Note: the PDK is modified. The flow below ran on IHP SG13G2 with a modified .lib file, in which the cells' delays, pin capacitances and power were randomly rescaled. The results are therefore not those of the original IHP SG13G2. The other PDK files (.lef, .gds, wire RC) are unchanged.

--- config.mk ---
export PLATFORM = ihp-sg13g2
export DESIGN_NAME = data_mem_arbiter_flat
export DESIGN_NICKNAME = d
export VERILOG_FILES = /design/src/rtl/data_mem_arbiter_pkg.sv /design/src/rtl/data_mem_arbiter_if.sv /design/src/rtl/data_mem_arbiter_mem_lane_steer.sv /design/src/rtl/data_mem_arbiter.sv /design/src/flat_wrapper.sv
export SDC_FILE = /design/constraint.sdc
export NUM_CORES = 1
export LEC_CHECK = 0
export ABC_AREA = 1
export BUFFER_PORTS_ARGS = -buffer_cell sg13g2_buf_2
export CAP_MARGIN = 20
export CORE_ASPECT_RATIO = 0.5
export CORE_UTILIZATION = 30
export CTS_CLUSTER_DIAMETER = 30
export DETAILED_ROUTE_END_ITERATION = 16
export GPL_TIMING_DRIVEN = 0
export LIB_FILES = /design/modified/sg13g2_stdcell_typ_1p20V_25C.lib
export PLACE_DENSITY_LB_ADDON = 0.05
export SLEW_MARGIN = 20
export SYNTH_ARGS = -nofsm -noshare
export SYNTH_HDL_FRONTEND = slang
export SYNTH_SLANG_ARGS = --single-unit
--- constraint.sdc ---
create_clock -name i_clock -period 0.8 [get_ports i_clock]
set_input_delay 0.08 -clock i_clock [delete_from_list [all_inputs] [get_ports i_clock]]
set_output_delay 0.08 -clock i_clock [all_outputs]
set_load 0.01 [all_outputs]
--- src/rtl/data_mem_arbiter_pkg.sv ---
// Shared encodings for the data-memory arbiter and the MEM-stage width controller.
package data_mem_arbiter_pkg;

   typedef enum logic [1:0] {
      ST_IDLE    = 2'd0,
      ST_FORCE   = 2'd1,
      ST_DBG_RSP = 2'd2
   } arb_state_e;

   localparam logic [2:0] SIZE_WORD = 3'b100;
   localparam logic [2:0] SIZE_HALF = 3'b010;
   localparam logic [2:0] SIZE_BYTE = 3'b001;

   // Keeps only the low lanes belonging to an access of the given size.
   function automatic logic [31:0] sizeMask(input logic [2:0] size);
      logic [31:0] mask;
      case (size)
         SIZE_WORD: mask = 32'hFFFF_FFFF;
         SIZE_HALF: mask = 32'h0000_FFFF;
         SIZE_BYTE: mask = 32'h0000_00FF;
         default:   mask = 32'h0000_0000;
      endcase
      return mask;
   endfunction

endpackage

--- src/rtl/data_mem_arbiter_if.sv ---
// Bundles the CPU MEM-stage, debug-read and BRAM signals around the arbiter.
interface data_mem_arbiter_if #(
   parameter int NB_DATA = 32,
   parameter int NB_ADDR = 9
);
   logic               cpu_mem_read;
   logic               cpu_mem_write;
   logic [2:0]         cpu_size;
   logic [NB_ADDR-1:0] cpu_addr;
   logic [NB_DATA-1:0] cpu_wdata;
   logic [NB_DATA-1:0] cpu_rdata;
   logic               cpu_stall;
   logic               cpu_misalign;
   logic               dbg_req;
   logic [NB_ADDR-1:0] dbg_addr;
   logic               dbg_ack;
   logic [NB_DATA-1:0] dbg_rdata;
   logic               mem_en;
   logic [3:0]         mem_we;
   logic [NB_ADDR-3:0] mem_addr;
   logic [NB_DATA-1:0] mem_wdata;
   logic [NB_DATA-1:0] mem_rdata;

   modport slave (
      input  cpu_mem_read, cpu_mem_write, cpu_size, cpu_addr, cpu_wdata,
      output cpu_rdata, cpu_stall, cpu_misalign,
      input  dbg_req, dbg_addr,
      output dbg_ack, dbg_rdata,
      output mem_en, mem_we, mem_addr, mem_wdata,
      input  mem_rdata
   );

   modport master (
      output cpu_mem_read, cpu_mem_write, cpu_size, cpu_addr, cpu_wdata,
      input  cpu_rdata, cpu_stall, cpu_misalign,
      output dbg_req, dbg_addr,
      input  dbg_ack, dbg_rdata,
      input  mem_en, mem_we, mem_addr, mem_wdata,
      output mem_rdata
   );
endinterface

--- src/rtl/data_mem_arbiter_mem_lane_steer.sv ---
// Byte-enable generation and write-lane steering for one CPU access.
module mem_lane_steer
   import data_mem_arbiter_pkg::*;
#(
   parameter int NB_DATA = 32
) (
   input  logic [2:0]         size_i,
   input  logic [1:0]         lo_i,
   input  logic [NB_DATA-1:0] wdata_i,
   output logic [3:0]         we_o,
   output logic [NB_DATA-1:0] wdata_o,
   output logic               misalign_o,
   output logic               legal_o
);

   // legal_o marks a recognised, aligned size; unknown size codes are neither legal nor misaligned.
   always_comb begin
      we_o       = 4'b0000;
      misalign_o = 1'b0;
      legal_o    = 1'b0;
      case (size_i)
         SIZE_BYTE: begin
            we_o    = 4'b0001 << lo_i;
            legal_o = 1'b1;
         end
         SIZE_HALF: begin
            if (lo_i[0]) begin
               misalign_o = 1'b1;
            end else begin
               we_o    = 4'b0011 << {lo_i[1], 1'b0};
               legal_o = 1'b1;
            end
         end
         SIZE_WORD: begin
            if (lo_i != 2'b00) begin
               misalign_o = 1'b1;
            end else begin
               we_o    = 4'b1111;
               legal_o = 1'b1;
            end
         end
         default: begin
            we_o = 4'b0000;
         end
      endcase
   end

   assign wdata_o = wdata_i << {lo_i, 3'b000};

endmodule

--- src/rtl/data_mem_arbiter.sv ---
// Shares the data BRAM between the MEM stage (priority) and the read-only debug unit,
// forcing a one-cycle CPU stall when a debug read has been starved for MAX_WAIT cycles.
module data_mem_arbiter
   import data_mem_arbiter_pkg::*;
#(
   parameter int NB_DATA  = 32,
   parameter int NB_ADDR  = 9,
   parameter int MAX_WAIT = 4,
   parameter int NB_WAIT  = 3
) (
   input  logic          i_clock,
   input  logic          i_reset,
   data_mem_arbiter_if.slave bus
);

   arb_state_e         state_q, state_d;
   logic [NB_WAIT-1:0] waitCnt_q, waitCnt_d;
   logic               dbgAck_q, dbgAck_d;
   logic [NB_DATA-1:0] dbgRdata_q, dbgRdata_d;
   logic [1:0]         rdLo_q, rdLo_d;
   logic [2:0]         rdSize_q, rdSize_d;

   logic [3:0]         steerWe;
   logic [NB_DATA-1:0] steerWdata;
   logic               steerMisalign;
   logic               steerLegal;

   logic               cpuReq;
   logic               cpuAccess;
   logic               dbgPending;
   logic               cpuGrant;
   logic               memEn;
   logic [3:0]         memWe;
   logic [NB_ADDR-3:0] memAddr;
   logic [NB_DATA-1:0] memWdata;
   logic               cpuStall;
   logic               unusedDbgLo;

   mem_lane_steer #(.NB_DATA(NB_DATA)) u_steer (
      .size_i     (bus.cpu_size),
      .lo_i       (bus.cpu_addr[1:0]),
      .wdata_i    (bus.cpu_wdata),
      .we_o       (steerWe),
      .wdata_o    (steerWdata),
      .misalign_o (steerMisalign),
      .legal_o    (steerLegal)
   );

   assign cpuReq      = bus.cpu_mem_read | bus.cpu_mem_write;
   assign cpuAccess   = cpuReq & steerLegal & ~steerMisalign;
   assign dbgPending  = bus.dbg_req & ~dbgAck_q;
   assign unusedDbgLo = ^bus.dbg_addr[1:0];

   // Debug reads only get the BRAM when the CPU is idle, or in the forced slot after starvation.
   always_comb begin
      state_d    = state_q;
      waitCnt_d  = waitCnt_q;
      dbgAck_d   = 1'b0;
      dbgRdata_d = dbgRdata_q;
      rdLo_d     = 2'b00;
      rdSize_d   = 3'b000;
      cpuGrant   = 1'b0;
      cpuStall   = 1'b0;
      memEn      = 1'b0;
      memWe      = 4'b0000;
      memAddr    = '0;
      memWdata   = '0;
      case (state_q)
         ST_IDLE: begin
            if (cpuAccess) begin
               cpuGrant = 1'b1;
               if (dbgPending) begin
                  waitCnt_d = waitCnt_q + 1'b1;
                  if (waitCnt_q == NB_WAIT'(MAX_WAIT - 1)) begin
                     state_d = ST_FORCE;
                  end
               end
            end else if (dbgPending) begin
               memEn     = 1'b1;
               memAddr   = bus.dbg_addr[NB_ADDR-1:2];
               state_d   = ST_DBG_RSP;
               waitCnt_d = '0;
            end
         end
         ST_FORCE: begin
            cpuStall  = 1'b1;
            memEn     = 1'b1;
            memAddr   = bus.dbg_addr[NB_ADDR-1:2];
            state_d   = ST_DBG_RSP;
            waitCnt_d = '0;
         end
         ST_DBG_RSP: begin
            dbgRdata_d = bus.mem_rdata;
            dbgAck_d   = 1'b1;
            cpuGrant   = cpuAccess;
            state_d    = ST_IDLE;
         end
         default: begin
            state_d = ST_IDLE;
         end
      endcase

      if (cpuGrant) begin
         memEn    = 1'b1;
         memAddr  = bus.cpu_addr[NB_ADDR-1:2];
         memWe    = bus.cpu_mem_write ? steerWe : 4'b0000;
         memWdata = steerWdata;
         if (bus.cpu_mem_read) begin
            rdLo_d   = bus.cpu_addr[1:0];
            rdSize_d = bus.cpu_size;
         end
      end
   end

   // A reset mid-transaction drops the debug read silently; the debug unit reissues it.
   always_ff @(posedge i_clock) begin
      if (i_reset) begin
         state_q    <= ST_IDLE;
         waitCnt_q  <= '0;
         dbgAck_q   <= 1'b0;
         dbgRdata_q <= '0;
         rdLo_q     <= 2'b00;
         rdSize_q   <= 3'b000;
      end else begin
         state_q    <= state_d;
         waitCnt_q  <= waitCnt_d;
         dbgAck_q   <= dbgAck_d;
         dbgRdata_q <= dbgRdata_d;
         rdLo_q     <= rdLo_d;
         rdSize_q   <= rdSize_d;
      end
   end

   assign bus.cpu_rdata    = (bus.mem_rdata >> {rdLo_q, 3'b000}) & sizeMask(rdSize_q);
   assign bus.cpu_stall    = cpuStall;
   assign bus.cpu_misalign = cpuReq & steerMisalign;
   assign bus.dbg_ack      = dbgAck_q;
   assign bus.dbg_rdata    = dbgRdata_q;
   assign bus.mem_en       = memEn;
   assign bus.mem_we       = memWe;
   assign bus.mem_addr     = memAddr;
   assign bus.mem_wdata    = memWdata;

endmodule

--- src/flat_wrapper.sv ---
// flat-port wrapper written by rule: the top's interface ports become plain ports
module data_mem_arbiter_flat import data_mem_arbiter_pkg::*;
#(
   parameter int NB_DATA  = 32,
   parameter int NB_ADDR  = 9,
   parameter int MAX_WAIT = 4,
   parameter int NB_WAIT  = 3
)
  (i_clock, i_reset, bus_cpu_mem_read, bus_cpu_mem_write, bus_cpu_size, bus_cpu_addr, bus_cpu_wdata, bus_cpu_rdata, bus_cpu_stall, bus_cpu_misalign, bus_dbg_req, bus_dbg_addr, bus_dbg_ack, bus_dbg_rdata, bus_mem_en, bus_mem_we, bus_mem_addr, bus_mem_wdata, bus_mem_rdata);
  data_mem_arbiter_if #(.NB_DATA(NB_DATA), .NB_ADDR(NB_ADDR)) bus_i ();
  input  logic i_clock;
  input  logic i_reset;
  input wire logic [$bits(bus_i.cpu_mem_read)-1:0] bus_cpu_mem_read;
  input wire logic [$bits(bus_i.cpu_mem_write)-1:0] bus_cpu_mem_write;
  input wire logic [$bits(bus_i.cpu_size)-1:0] bus_cpu_size;
  input wire logic [$bits(bus_i.cpu_addr)-1:0] bus_cpu_addr;
  input wire logic [$bits(bus_i.cpu_wdata)-1:0] bus_cpu_wdata;
  output wire logic [$bits(bus_i.cpu_rdata)-1:0] bus_cpu_rdata;
  output wire logic [$bits(bus_i.cpu_stall)-1:0] bus_cpu_stall;
  output wire logic [$bits(bus_i.cpu_misalign)-1:0] bus_cpu_misalign;
  input wire logic [$bits(bus_i.dbg_req)-1:0] bus_dbg_req;
  input wire logic [$bits(bus_i.dbg_addr)-1:0] bus_dbg_addr;
  output wire logic [$bits(bus_i.dbg_ack)-1:0] bus_dbg_ack;
  output wire logic [$bits(bus_i.dbg_rdata)-1:0] bus_dbg_rdata;
  output wire logic [$bits(bus_i.mem_en)-1:0] bus_mem_en;
  output wire logic [$bits(bus_i.mem_we)-1:0] bus_mem_we;
  output wire logic [$bits(bus_i.mem_addr)-1:0] bus_mem_addr;
  output wire logic [$bits(bus_i.mem_wdata)-1:0] bus_mem_wdata;
  input wire logic [$bits(bus_i.mem_rdata)-1:0] bus_mem_rdata;
  assign bus_i.cpu_mem_read = bus_cpu_mem_read;
  assign bus_i.cpu_mem_write = bus_cpu_mem_write;
  assign bus_i.cpu_size = bus_cpu_size;
  assign bus_i.cpu_addr = bus_cpu_addr;
  assign bus_i.cpu_wdata = bus_cpu_wdata;
  assign bus_cpu_rdata = bus_i.cpu_rdata;
  assign bus_cpu_stall = bus_i.cpu_stall;
  assign bus_cpu_misalign = bus_i.cpu_misalign;
  assign bus_i.dbg_req = bus_dbg_req;
  assign bus_i.dbg_addr = bus_dbg_addr;
  assign bus_dbg_ack = bus_i.dbg_ack;
  assign bus_dbg_rdata = bus_i.dbg_rdata;
  assign bus_mem_en = bus_i.mem_en;
  assign bus_mem_we = bus_i.mem_we;
  assign bus_mem_addr = bus_i.mem_addr;
  assign bus_mem_wdata = bus_i.mem_wdata;
  assign bus_i.mem_rdata = bus_mem_rdata;
  data_mem_arbiter #(.NB_DATA(NB_DATA), .NB_ADDR(NB_ADDR), .MAX_WAIT(MAX_WAIT), .NB_WAIT(NB_WAIT)) u_core (.i_clock(i_clock), .i_reset(i_reset), .bus(bus_i));
endmodule
--- ihp-sg13g2_excerpts/config.mk ---
# From ihp-sg13g2/config.mk (excerpt)
# The design's config.mk overrides what is set with ?=.
export DONT_USE_CELLS += \
sg13g2_lgcp_1 \
sg13g2_sighold \
sg13g2_slgcp_1 \
sg13g2_dfrbp_2
export MIN_ROUTING_LAYER    ?= Metal2
export MAX_ROUTING_LAYER    ?= Metal5
--- ihp-sg13g2_excerpts/tech.lef ---
# From ihp-sg13g2/lef/sg13g2_tech.lef (excerpt)
LAYER Metal1
  TYPE ROUTING ;
  DIRECTION HORIZONTAL ;
  PITCH 0.42 ;
  WIDTH 0.16 ;
END Metal1
LAYER Metal2
  TYPE ROUTING ;
  DIRECTION VERTICAL ;
  PITCH 0.48 ;
  WIDTH 0.20 ;
END Metal2
LAYER Metal3
  TYPE ROUTING ;
  DIRECTION HORIZONTAL ;
  PITCH 0.42 ;
  WIDTH 0.20 ;
END Metal3
LAYER Metal4
  TYPE ROUTING ;
  DIRECTION VERTICAL ;
  PITCH 0.48 ;
  WIDTH 0.20 ;
END Metal4
LAYER Metal5
  TYPE ROUTING ;
  DIRECTION HORIZONTAL ;
  PITCH 0.42 ;
  WIDTH 0.20 ;
END Metal5
# From ihp-sg13g2/lef/sg13g2_stdcell.lef (excerpt)
SITE CoreSite
  CLASS CORE ;
  SIZE 0.48 BY 3.78 ;
END CoreSite
--- ihp-sg13g2_excerpts/setRC.tcl ---
# From ihp-sg13g2/setRC.tcl (excerpt)
# kohm/um and pF/um, for estimates until the routed wires are extracted.
set_layer_rc -layer Metal2 -resistance 2.53519E-03 -capacitance 1.69121E-04
set_layer_rc -layer Metal3 -resistance 1.54329E-03 -capacitance 1.82832E-04
set_layer_rc -layer Metal4 -resistance 6.31424E-04 -capacitance 1.66454E-04
set_layer_rc -layer Metal5 -resistance 6.84051E-04 -capacitance 8.57431E-05
set_wire_rc -signal -resistance 2.07259E-03 -capacitance 1.73072E-04
set_wire_rc -clock -resistance 2.48603E-03 -capacitance 1.44812E-04
--- ihp-sg13g2_excerpts/modified/cells.lib ---
/* Modified .lib (not the original IHP SG13G2 values) */
/* Excerpt of the modified library that the flow read. Cells: for some kinds of gate, the type with
   the most total area after synthesis. Some cells of the worst setup path after synthesis are
   included. Delay tables are given for some arcs of that path, cut to the rows and columns near its
   slews and loads. Where several tables fit an arc's edges, the slowest sets its delay; tables that
   set no delay on this path are left out. Further tables are examples, with their first few index
   points only. Everything else is left out. */
/* /design/modified/sg13g2_stdcell_typ_1p20V_25C.lib (modified) */
library (sg13g2_stdcell_typ_1p20V_25C) {
  delay_model : table_lookup;
  capacitive_load_unit (1,pf);
  leakage_power_unit : "1pW";
  time_unit : "1ns";
  voltage_unit : "1V";
  nom_voltage : 1.2;
  power_lut_template (POWER_7x7ds1) {
    variable_1 : input_transition_time;
    variable_2 : total_output_net_capacitance;
  }
  lu_table_template (TIMING_DELAY_7x7ds1) {
    variable_1 : input_net_transition;
    variable_2 : total_output_net_capacitance;
  }
  power_lut_template (passive_POWER_7x1ds1) {
    variable_1 : input_transition_time;
  }
  cell (sg13g2_a21o_1) {
    area : 12.7008;
    cell_leakage_power : 118.722;
    pin (X) {
      direction : "output";
      function : "((A1*A2)+B1)";
      timing () {
        related_pin : "A1";
        timing_sense : positive_unate;
        timing_type : combinational;
        cell_rise (TIMING_DELAY_7x7ds1) {
          index_1 ("0.0186, 0.0966");
          index_2 ("0.001, 0.0234, 0.039");
          values ( \
            "0.0783456, 0.146916, 0.189609", \
            "0.113144, 0.181835, 0.224507" \
          );
        }
      }
    }
    pin (A1) {
      direction : "input";
      capacitance : 0.00195666;
    }
    pin (A2) {
      direction : "input";
      capacitance : 0.00202128;
    }
    pin (B1) {
      direction : "input";
      capacitance : 0.00189477;
    }
  }
  cell (sg13g2_buf_2) {
    area : 9.072;
    cell_leakage_power : 181.545;
    pin (X) {
      direction : "output";
      function : "A";
      timing () {
        related_pin : "A";
        timing_sense : positive_unate;
        timing_type : combinational;
        cell_rise (TIMING_DELAY_7x7ds1) {
          index_1 ("0.0186, 0.0966");
          index_2 ("0.001, 0.0468");
          values ( \
            "0.0454153, 0.102224", \
            "0.0757418, 0.133426" \
          );
        }
      }
    }
    pin (A) {
      direction : "input";
      capacitance : 0.00191206;
    }
  }
  cell (sg13g2_buf_4) {
    area : 14.5152;
    pin (X) {
      direction : "output";
      function : "A";
      timing () {
        related_pin : "A";
        timing_sense : positive_unate;
        timing_type : combinational;
        cell_rise (TIMING_DELAY_7x7ds1) {
          index_1 ("0.0186, 0.0966, 0.174");
          index_2 ("0.001, 0.0936");
          values ( \
            "0.0573988, 0.118642", \
            "0.0911752, 0.153377", \
            "0.115076, 0.179281" \
          );
        }
      }
    }
    pin (A) {
      direction : "input";
      capacitance : 0.00270257;
    }
  }
  cell (sg13g2_dfrbpq_1) {
    area : 48.9888;
    cell_leakage_power : 387.992;
    pin (Q) {
      direction : "output";
      function : "IQ";
      timing () {
        related_pin : "CLK";
        timing_sense : non_unate;
        timing_type : rising_edge;
        cell_rise (TIMING_DELAY_7x7ds1) {
          index_1 ("0.0186, 0.0966");
          index_2 ("0.001, 0.0234, 0.039");
          values ( \
            "0.110982, 0.157305, 0.188059", \
            "0.137657, 0.184388, 0.215225" \
          );
        }
      }
    }
    pin (CLK) {
      direction : "input";
      capacitance : 0.00216035;
      internal_power () {
        rise_power (passive_POWER_7x1ds1) {
          index_1 ("0.0186, 0.0966");
          values ( \
            "0.0100526, 0.00970106" \
          );
        }
      }
    }
    pin (D) {
      direction : "input";
      capacitance : 0.0011073;
    }
    pin (RESET_B) {
      direction : "input";
      capacitance : 0.00396759;
    }
    ff (IQ,IQN) {
      clear : "RESET_B'";
      clocked_on : "CLK";
      next_state : "D";
    }
  }
  cell (sg13g2_inv_1) {
    area : 5.4432;
    cell_leakage_power : 55.4428;
    pin (Y) {
      direction : "output";
      function : "!(A)";
      timing () {
        related_pin : "A";
        timing_sense : negative_unate;
        timing_type : combinational;
        cell_fall (TIMING_DELAY_7x7ds1) {
          index_1 ("0.0186, 0.0966");
          index_2 ("0.001, 0.0234, 0.039");
          values ( \
            "0.0121291, 0.0440104, 0.0650309", \
            "0.0242074, 0.0718885, 0.094844" \
          );
        }
      }
      internal_power () {
        related_pin : "A";
        rise_power (POWER_7x7ds1) {
          index_1 ("0.0186, 0.0966");
          index_2 ("0.001, 0.0234");
          values ( \
            "0.00112359, 0.00144487", \
            "0.00112326, 0.00126603" \
          );
        }
      }
    }
    pin (A) {
      direction : "input";
      capacitance : 0.00200722;
    }
  }
  cell (sg13g2_mux2_1) {
    area : 18.144;
    cell_leakage_power : 332.558;
    pin (X) {
      direction : "output";
      function : "(!S*A0)+(S*A1)";
      timing () {
        related_pin : "S";
        timing_sense : negative_unate;
        timing_type : combinational;
        when : "(A0 * !A1)";
        cell_fall (TIMING_DELAY_7x7ds1) {
          index_1 ("0.0186, 0.0966");
          index_2 ("0.001, 0.0234");
          values ( \
            "0.0970249, 0.143279", \
            "0.120394, 0.166598" \
          );
        }
      }
    }
    pin (A0) {
      direction : "input";
      capacitance : 0.00216883;
    }
    pin (A1) {
      direction : "input";
      capacitance : 0.00225;
    }
    pin (S) {
      direction : "input";
      capacitance : 0.00393924;
    }
  }
  cell (sg13g2_nand2_1) {
    area : 7.2576;
    cell_leakage_power : 99.9321;
    pin (Y) {
      direction : "output";
      function : "!(A*B)";
      timing () {
        related_pin : "A";
        timing_sense : negative_unate;
        timing_type : combinational;
        cell_rise (TIMING_DELAY_7x7ds1) {
          index_1 ("0.0186, 0.0966");
          index_2 ("0.001, 0.0234, 0.039");
          values ( \
            "0.0140852, 0.0538534, 0.0806595", \
            "0.0270975, 0.0802981, 0.10806" \
          );
        }
      }
      internal_power () {
        related_pin : "B";
        rise_power (POWER_7x7ds1) {
          index_1 ("0.0186, 0.0966, 0.174");
          index_2 ("0.001, 0.0234, 0.039");
          values ( \
            "0.00151534, 0.00162995, 0.00161078", \
            "0.00139683, 0.0015242, 0.00152824", \
            "0.00148721, 0.0014763, 0.00150512" \
          );
        }
      }
    }
    pin (A) {
      direction : "input";
      capacitance : 0.00239532;
    }
    pin (B) {
      direction : "input";
      capacitance : 0.00247184;
    }
  }
  cell (sg13g2_o21ai_1) {
    area : 9.072;
    cell_leakage_power : 122.841;
    pin (Y) {
      direction : "output";
      function : "!((A1+A2)*B1)";
      timing () {
        related_pin : "A1";
        timing_sense : negative_unate;
        timing_type : combinational;
        cell_rise (TIMING_DELAY_7x7ds1) {
          index_1 ("0.0186, 0.0966, 0.174");
          index_2 ("0.001, 0.0234");
          values ( \
            "0.0588205, 0.196792", \
            "0.0839065, 0.225308", \
            "0.100218, 0.249713" \
          );
        }
      }
    }
    pin (A1) {
      direction : "input";
      capacitance : 0.00222522;
    }
    pin (A2) {
      direction : "input";
      capacitance : 0.0022048;
    }
    pin (B1) {
      direction : "input";
      capacitance : 0.00211836;
    }
  }
  cell (sg13g2_or2_1) {
    area : 9.072;
    cell_leakage_power : 164.3;
    pin (X) {
      direction : "output";
      function : "(A+B)";
      timing () {
        related_pin : "A";
        timing_sense : positive_unate;
        timing_type : combinational;
        cell_rise (TIMING_DELAY_7x7ds1) {
          index_1 ("0.0186, 0.0966, 0.174");
          index_2 ("0.001, 0.0234");
          values ( \
            "0.0310017, 0.0672876", \
            "0.0514417, 0.0880154", \
            "0.0646234, 0.101675" \
          );
        }
      }
    }
    pin (A) {
      direction : "input";
      capacitance : 0.00244406;
    }
    pin (B) {
      direction : "input";
      capacitance : 0.00227415;
    }
  }
  cell (sg13g2_tiehi) {
    area : 7.2576;
    cell_leakage_power : 74.9053;
    pin (L_HI) {
      direction : "output";
      function : "1";
    }
  }
}
# results with the modified .lib
# Yosys cells after proc, flatten, opt, wreduce, memory -nomap -nowiden
# Cells that the tools add are included.
[totals] out_inout_bits=111 register_bits=43 inputBits=90
[classes] n_addsub=1 muxes=34 reduce_logical=6 shift=4 eq_ne=11 n_bitwise=10
[op_table] op="$pmux 32 s3" count=1
[op_table] op="$and 32x32->32" count=1
[op_table] op="$mux 32" count=1
[op_table] op="$shl 32x5->32" count=1
[op_table] op="$shr 32x5->32" count=1
[op_table] op="$mux 7" count=3
[op_table] op="$mux 4" count=4
[op_table] op="$pmux 7 s2" count=1
[op_table] op="$pmux 4 s3" count=1
[op_table] op="$mux 1" count=10
[op_table] op="$eq 3x2->1 const B" count=3
[op_table] op="$mux 3" count=3
[op_table] op="$mux 2" count=4
[op_table] op="$eq 3x1->1 const B" count=2
[op_table] op="$eq 3x3->1 const B" count=2
[op_table] op="$pmux 1 s2" count=3
[op_table] op="$pmux 3 s2" count=1
[op_table] op="$and 1x1->1" count=4
[op_table] op="$not 1->1" count=4
[op_table] op="$pmux 2 s2" count=1
[op_table] op="$reduce_and 2->1" count=2
[op_table] op="$reduce_bool 2->1" count=2
[op_table] op="$shl 1x2->4 const A" count=1
[op_table] op="$shl 2x2->4 const A" count=1
[op_table] op="9 further kinds" count=9

# Longest topological paths before layout
[depth] word_depth=9 mapped_depth=12 depth_no_buf=11

# Cells and area by module
# Synthesis repeated with hierarchy kept, for this count alone.
[hier_totals] cells_unflattened=694 hier_area_um2=7515.2
[modules_own_cells] mod="data_mem_arbiter" seq_area_each_um2=2106.5 area_per_inst_um2=6069.2 n_inst=1 cells_per_inst=525
[modules_own_cells] mod="mem_lane_steer" seq_area_each_um2=0.0 area_per_inst_um2=1446.1 n_inst=1 cells_per_inst=169

# Worst setup path before layout
# OpenSTA, ideal clock, no wires.
[synth_timing] path_type="input to output" start="in bus_cpu_addr[0]" end="out bus_mem_wdata[24]" slack_ns=0.245 t_arrival_ns=0.475 stages=7 path_cell_list="buf_4 -> buf_2 -> mux2_1 -> nand2_1 -> inv_1 -> o21ai_1 -> inv_1"
[synth_via] elab_chain_cells=8 elab_cells_between_ends=14 classes_between="shift: 1; mux: 9; bitwise: 3; reduce/logical: 1"
[synth_lines] item="from (decl)" line="flat_wrapper.sv:16" text="input wire logic [$bits(bus_i.cpu_addr)-1:0] bus_cpu_addr;"
[synth_lines] item="$reduce_bool 2->1" line="data_mem_arbiter_mem_lane_steer.sv:35" text="if (lo_i != 2'b00) begin"
[synth_lines] item="$mux 1" line="data_mem_arbiter_mem_lane_steer.sv:35"
[synth_lines] item="$pmux 1 s3 / $pmux 1 s2 (equally long branches)" line="data_mem_arbiter_mem_lane_steer.sv:21" text="case (size_i)"
[synth_lines] item="$and 1x1->1 / $not 1->1 (equally long branches)" line="data_mem_arbiter.sv:50" text="assign cpuAccess = cpuReq & steerLegal & ~steerMisalign;"
[synth_lines] item="$and 1x1->1" line="data_mem_arbiter.sv:50"
[synth_lines] item="$mux 1" line="data_mem_arbiter.sv:70" text="if (cpuAccess) begin"
[synth_lines] item="$pmux 1 s2" line="data_mem_arbiter.sv:68" text="case (state_q)"
[synth_lines] item="$mux 32 *" line="data_mem_arbiter.sv:103" text="if (cpuGrant) begin"
[synth_lines] item="to (decl)" line="flat_wrapper.sv:28" text="output wire logic [$bits(bus_i.mem_wdata)-1:0] bus_mem_wdata;"
# Mark *: on every way between the ends. The rest lies on a longest branch, timed or not.

# Worst setup path after layout
[layout_timing] start="reg u_core.rdLo_q[0]" end="out bus_cpu_rdata[4]"
[layout_via] elab_chain_cells=2
[layout_lines] item="from (decl)" line="data_mem_arbiter.sv:20" text="logic [1:0] rdLo_q, rdLo_d;"
[layout_lines] item="from (signal assigned)" line="data_mem_arbiter.sv:129" text="rdLo_q <= rdLo_d;"
[layout_lines] item="$shr 32x5->32" line="data_mem_arbiter.sv:134" text="assign bus.cpu_rdata = (bus.mem_rdata >> {rdLo_q, 3'b000}) & sizeMask(rdSize_q);"
[layout_lines] item="$and 32x32->32" line="data_mem_arbiter.sv:134"
[layout_lines] item="to (decl)" line="flat_wrapper.sv:18" text="output wire logic [$bits(bus_i.cpu_rdata)-1:0] bus_cpu_rdata;"
# No other way between the ends.

# Cells and area after synthesis, for the excerpt's cell types
[synth_cells_by_type] cell_type="dfrbpq_1" count=43 area_um2=2106.5
[synth_cells_by_type] cell_type="nand2_1" count=148 area_um2=1074.1
[synth_cells_by_type] cell_type="inv_1" count=182 area_um2=990.7
[synth_cells_by_type] cell_type="o21ai_1" count=71 area_um2=644.1
[synth_cells_by_type] cell_type="a21o_1" count=16 area_um2=203.2
[synth_cells_by_type] cell_type="mux2_1" count=8 area_um2=145.2
[synth_cells_by_type] cell_type="buf_2" count=13 area_um2=117.9
[synth_cells_by_type] cell_type="buf_4" count=2 area_um2=29.0
[synth_cells_by_type] cell_type="or2_1" count=1 area_um2=9.1
[synth_cells_by_type] cell_type="tiehi" count=1 area_um2=7.3
[synth_cells_by_type] cell_type="other types (9)" count=147 area_um2=1384.4
[synth_cells_by_type] cell_type="total" count=632 area_um2=6711.5

# Cell delays on the worst setup path before layout
# OpenSTA, ideal clock, no wires.
[synth_launch] path_type="input to output" input_arrival_ns=0.0800
[synth_arcs] cell_type="buf_4" pins="A->X" edges="rise->rise" input_transition_ns=0.0000 fanout=3 output_load_pF=0.0125 arc_delay_ns=0.0569 out_arrival_ns=0.1369
[synth_arcs] cell_type="buf_2" pins="A->X" edges="rise->rise" input_transition_ns=0.0238 fanout=10 output_load_pF=0.0370 arc_delay_ns=0.0921 out_arrival_ns=0.2290
[synth_arcs] cell_type="mux2_1" pins="S->X" edges="rise->fall" input_transition_ns=0.0689 fanout=2 output_load_pF=0.0047 arc_delay_ns=0.1198 out_arrival_ns=0.3488
[synth_arcs] cell_type="nand2_1" pins="A->Y" edges="fall->rise" input_transition_ns=0.0278 fanout=1 output_load_pF=0.0020 arc_delay_ns=0.0175 out_arrival_ns=0.3663
[synth_arcs] cell_type="inv_1" pins="A->Y" edges="rise->fall" input_transition_ns=0.0196 fanout=1 output_load_pF=0.0022 arc_delay_ns=0.0140 out_arrival_ns=0.3803
[synth_arcs] cell_type="o21ai_1" pins="A1->Y" edges="fall->rise" input_transition_ns=0.0085 fanout=1 output_load_pF=0.0020 arc_delay_ns=0.0620 out_arrival_ns=0.4422
[synth_arcs] cell_type="inv_1" pins="A->Y" edges="rise->fall" input_transition_ns=0.0517 fanout=1 output_load_pF=0.0100 arc_delay_ns=0.0328 out_arrival_ns=0.4750
[synth_capture] t_arrival_ns=0.4750 required_time_ns=0.7200 slack_ns=0.2450

# results with the modified .lib
==> summary.md <==
| Metric | Value |
|---|---|
| Largest net degree at the start of global routing | `9` |
| CTS tree | `built` |
| Min Tclk post-route | `0.808 ns` |
| Core Util, Final | `between 40% and 50%` |
| Post-route DRC | `0` |
| Total global-route track usage | `between 8 and 9%` |
| Final hold violation count | `0` |
| Max-Slew Margin vs Limit | `between 90% and 100%` |
| Top-count cell post-synth | `inv_1` |
| Ys Warns | `1` |
| Failing checks | `negative setup slack` |
| Fin cells | `just over 900` |
| Gr ovfl total | `0` |
| CP Launch Type | `register` |
| Peak supply drop | `roughly 21 mV` |
| Switch share | `around 21%` |
| # Taps | `0` |
| Leak pwr | `around 0.93 uW` |
| Main area contributors after synthesis | `dfrbpq_1 31%, nand2_1 16%, inv_1 15%` |
| Final ANT Viol Nets | `0` |
| CP Capture Type | `primary output` |
| Synth top cells by count | `182 x inv_1, 148 x nand2_1, 89 x nand3_1, 71 x o21ai_1, 43 x dfrbpq_1` |
| Die height | `141 um` |
| Max-fanout violation count | `0` |
| Worst-Skew Late Latency | `between 0.1 and 0.15 ns` |
| CTS Buf Count | `9` |
| Sinks on Clock Net | `43` |
| Worst Hold Path EP | `u_core.rdSize_q[0]` |
| Antenna violations before repair | `0` |
| Cell taking the most area after synthesis | `dfrbpq_1` |
| Gate Count Post-Synth | `around 630` |
| Run status | `complete, but fails checks` |
| Max-slew violations | `0` |
| Synth top area share | `a little under a third` |
| Dpl cells | `about 900` |
| First-pass GRT wire length | `32.0 mm` |
| Worst-margin pin slew | `~0.16 ns` |
| Reg power frac | `54.1%` |
| Setup TNS | `-0.00849 ns` |
| Mapped Area | `6710 sq um` |
| CP Max Fanout | `7` |
| Clk pin slew, worst setup/hold paths | `0.02 ns` |
| First-iteration detailed-routing DRC count | `around 190` |
| Htree depth | `3` |
| Reg2Reg Setup Slack | `0.09 ns` |
| Filler cell count | `around 1500` |
| Distinct cells, synth | `19` |
| Routed len/inst | `between 20 and 25 um` |
| Hpwl dp | `between 15 and 20 mm` |
| Unrepaired setup endpoints after global routing | `true` |
| Deepest clock path buffer count | `2` |
| Antenna cells | `0` |
| FF-to-FF End | `u_core.bus.dbg_rdata[15]` |
| Core area | `21600 sq um` |
| Routability cong. | `between 0.5 and 0.6` |
| Switch Pwr | `between 1000 and 1500 uW` |
| Number of global-route vias before repair | `4705` |
| Placement Cell Area | `roughly 9000 sq um` |
| Via count | `around 4500` |
| Max cap viols | `0` |
| Final setup vio count | `1` |
| Fmax | `between 1000 and 1500 MHz` |
| Routed wire length | `22.0 mm` |
| Post-route setup slack | `-0.00849 ns` |
| Die ar. | `between 30000 and 40000 sq um` |
| Min-delay src | `bus_cpu_size[0]` |
| R2R depth | `9` |
| CP required | `between 0.7 and 0.8 ns` |
| IO Count | `approximately 200` |
| Finished Cell Area | `between 9000 and 10000 sq um` |
| Layout cell share with drive strength beyond 1 | `approximately 30%` |
| Hold path depth | `3` |
| Layout area overhead | `48.9%` |
| Internal power | `4160 uW` |
| Final hold slack | `0.0572 ns` |
| Comb power frac | `20.3%` |
| Crit share post-route | `101%` |
| Flops & latches, synth | `43` |
| Seq/Total Area, Yosys | `a little under a third` |
| Top_reg_cell synth | `dfrbpq_1` |
| Cell chosen for the clock root | `buf_8` |
| Pwr Density | `between 500 and 600 nW/um^2` |
| CP Data Arrival Time | `roughly 0.73 ns` |
| First-pass DRT Iterations | `4` |
| Reg-to-reg startpoint | `u_core.state_q[0]` |
| Hold Crit Class | `in2reg` |
| Clock group share of total power | `about 26%` |
| Starting density of the core | `a little under a third` |
| Syn Area/Cell | `approximately 11 sq um` |
| Width of the chip | `247 um` |
| Row cnt | `27` |
| Vias/cell | `4.81` |
| Clk_skew | `a little under 0.003 ns` |
| IO Port Bufs | `slightly below 200` |
| Nets | `~1000` |
| Worst Setup Path Type | `reg2out` |
[registers in the layout (all words and copies together), names as in the netlist]
signal                cells
u_core.bus.dbg_rdata     32
u_core.rdSize_q           3
u_core.waitCnt_q          3
u_core.rdLo_q             2
u_core.state_q            2
u_core.bus.dbg_ack        1
[layout by cell type, fill, tap and decap left out, types with 24 or more instances in the layout]
cell	netlist	final
buf_1	16	38
buf_2	13	197
buf_8	4	32
dfrbpq_1	43	41
inv_1	182	176
nand2_1	148	145
nand2b_1	24	24
nand3_1	89	89
o21ai_1	71	71
tiehi	1	43
[power groups by stage]
| stage | registers, uW | clock network, uW | logic (uW) |
|---|---|---|---|
| 2_1_floorplan | 2870 | 0 | 431 |
| 3_3_place_gp | 2850 | 0 | 927 |
| 3_5_place_dp | 2850 | 0 | 961 |
| 4_1_cts | 2830 | 1390 | 991 |
| 5_1_grt | 2840 | 1490 | 1200 |
| 6_report | 2830 | 1340 | 1070 |
[how the worst max path moves through the flow]
stage / from / to / slack [ns]
floorplan: bus_cpu_addr[0] / bus_mem_wdata[24] / 0.24
global placement: u_core.rdLo_q[1] / bus_cpu_rdata[29] / 0.08
detailed placement: bus_cpu_addr[1] / bus_mem_wdata[26] / -0.06
CTS: u_core.rdLo_q[0] / bus_cpu_rdata[0] / 0.0007
global route: u_core.rdLo_q[0] / bus_cpu_rdata[3] / -0.06
finish: u_core.rdLo_q[0] / bus_cpu_rdata[4] / -0.008
[timing repair]
action                                  CTS  global route
pin swaps                                 5            13
hold buffers                              0             0
cloned                                    0             0
endpoints found under the setup margin   78            87
endpoints found under the hold margin     0             0
resized for setup                        39            52
setup buffers                             4            13
[worst max-delay path, cell delays in order (launching register included)]
cell      delay (ns)
dfrbpq_2        0.15
buf_8           0.06
buf_16          0.05
buf_2           0.06
nand2_1         0.03
o21ai_1         0.06
nand2b_1        0.06
nand3_1         0.04
inv_1           0.03
buf_8           0.05
[metrics by stage]
stage,total power [uW],setup WS (ns)
3_3_place_gp,3780,0.0765
4_1_cts,5220,0.000723
6_report,5240,-0.00849
5_1_grt,5530,-0.0583
3_5_place_dp,3810,-0.0607
2_1_floorplan,3300,0.245
[layer usage]
layer	global-route usage, %	vias up	wire (um)
Metal1	-	2470	-
Metal2	20.3	1936	11600
Metal3	13.4	65	9870
Metal4	0	2	438
Metal5	0	-	0
[layout make-up]
class / count / area, sq um / area share (%)
Buffer: 32 / 417 / 4.18
Clock buffer: 9 / 212 / 2.12
Clock inverter: 5 / 27.2 / 0.272
Inverter: 187 / 1070 / 10.7
Multi-Input combinational cell: 366 / 3210 / 32.2
Sequential cell: 43 / 2110 / 21.1
Tie cell: 43 / 312 / 3.12
Timing Repair Buffer: 244 / 2630 / 26.4
[cell families after synthesis]
group                  after synthesis  share of synthesized area [%]
AOI/OAI and AO/OA                   87                           12.6
buffers and inverters              222                           20.8
DFF                                 43                           31.4
muxes                                8                           2.16
other                                1                          0.108
and+or+nand+nor                    271                           32.9
Note: power is estimated with default switching activity, not from simulation.
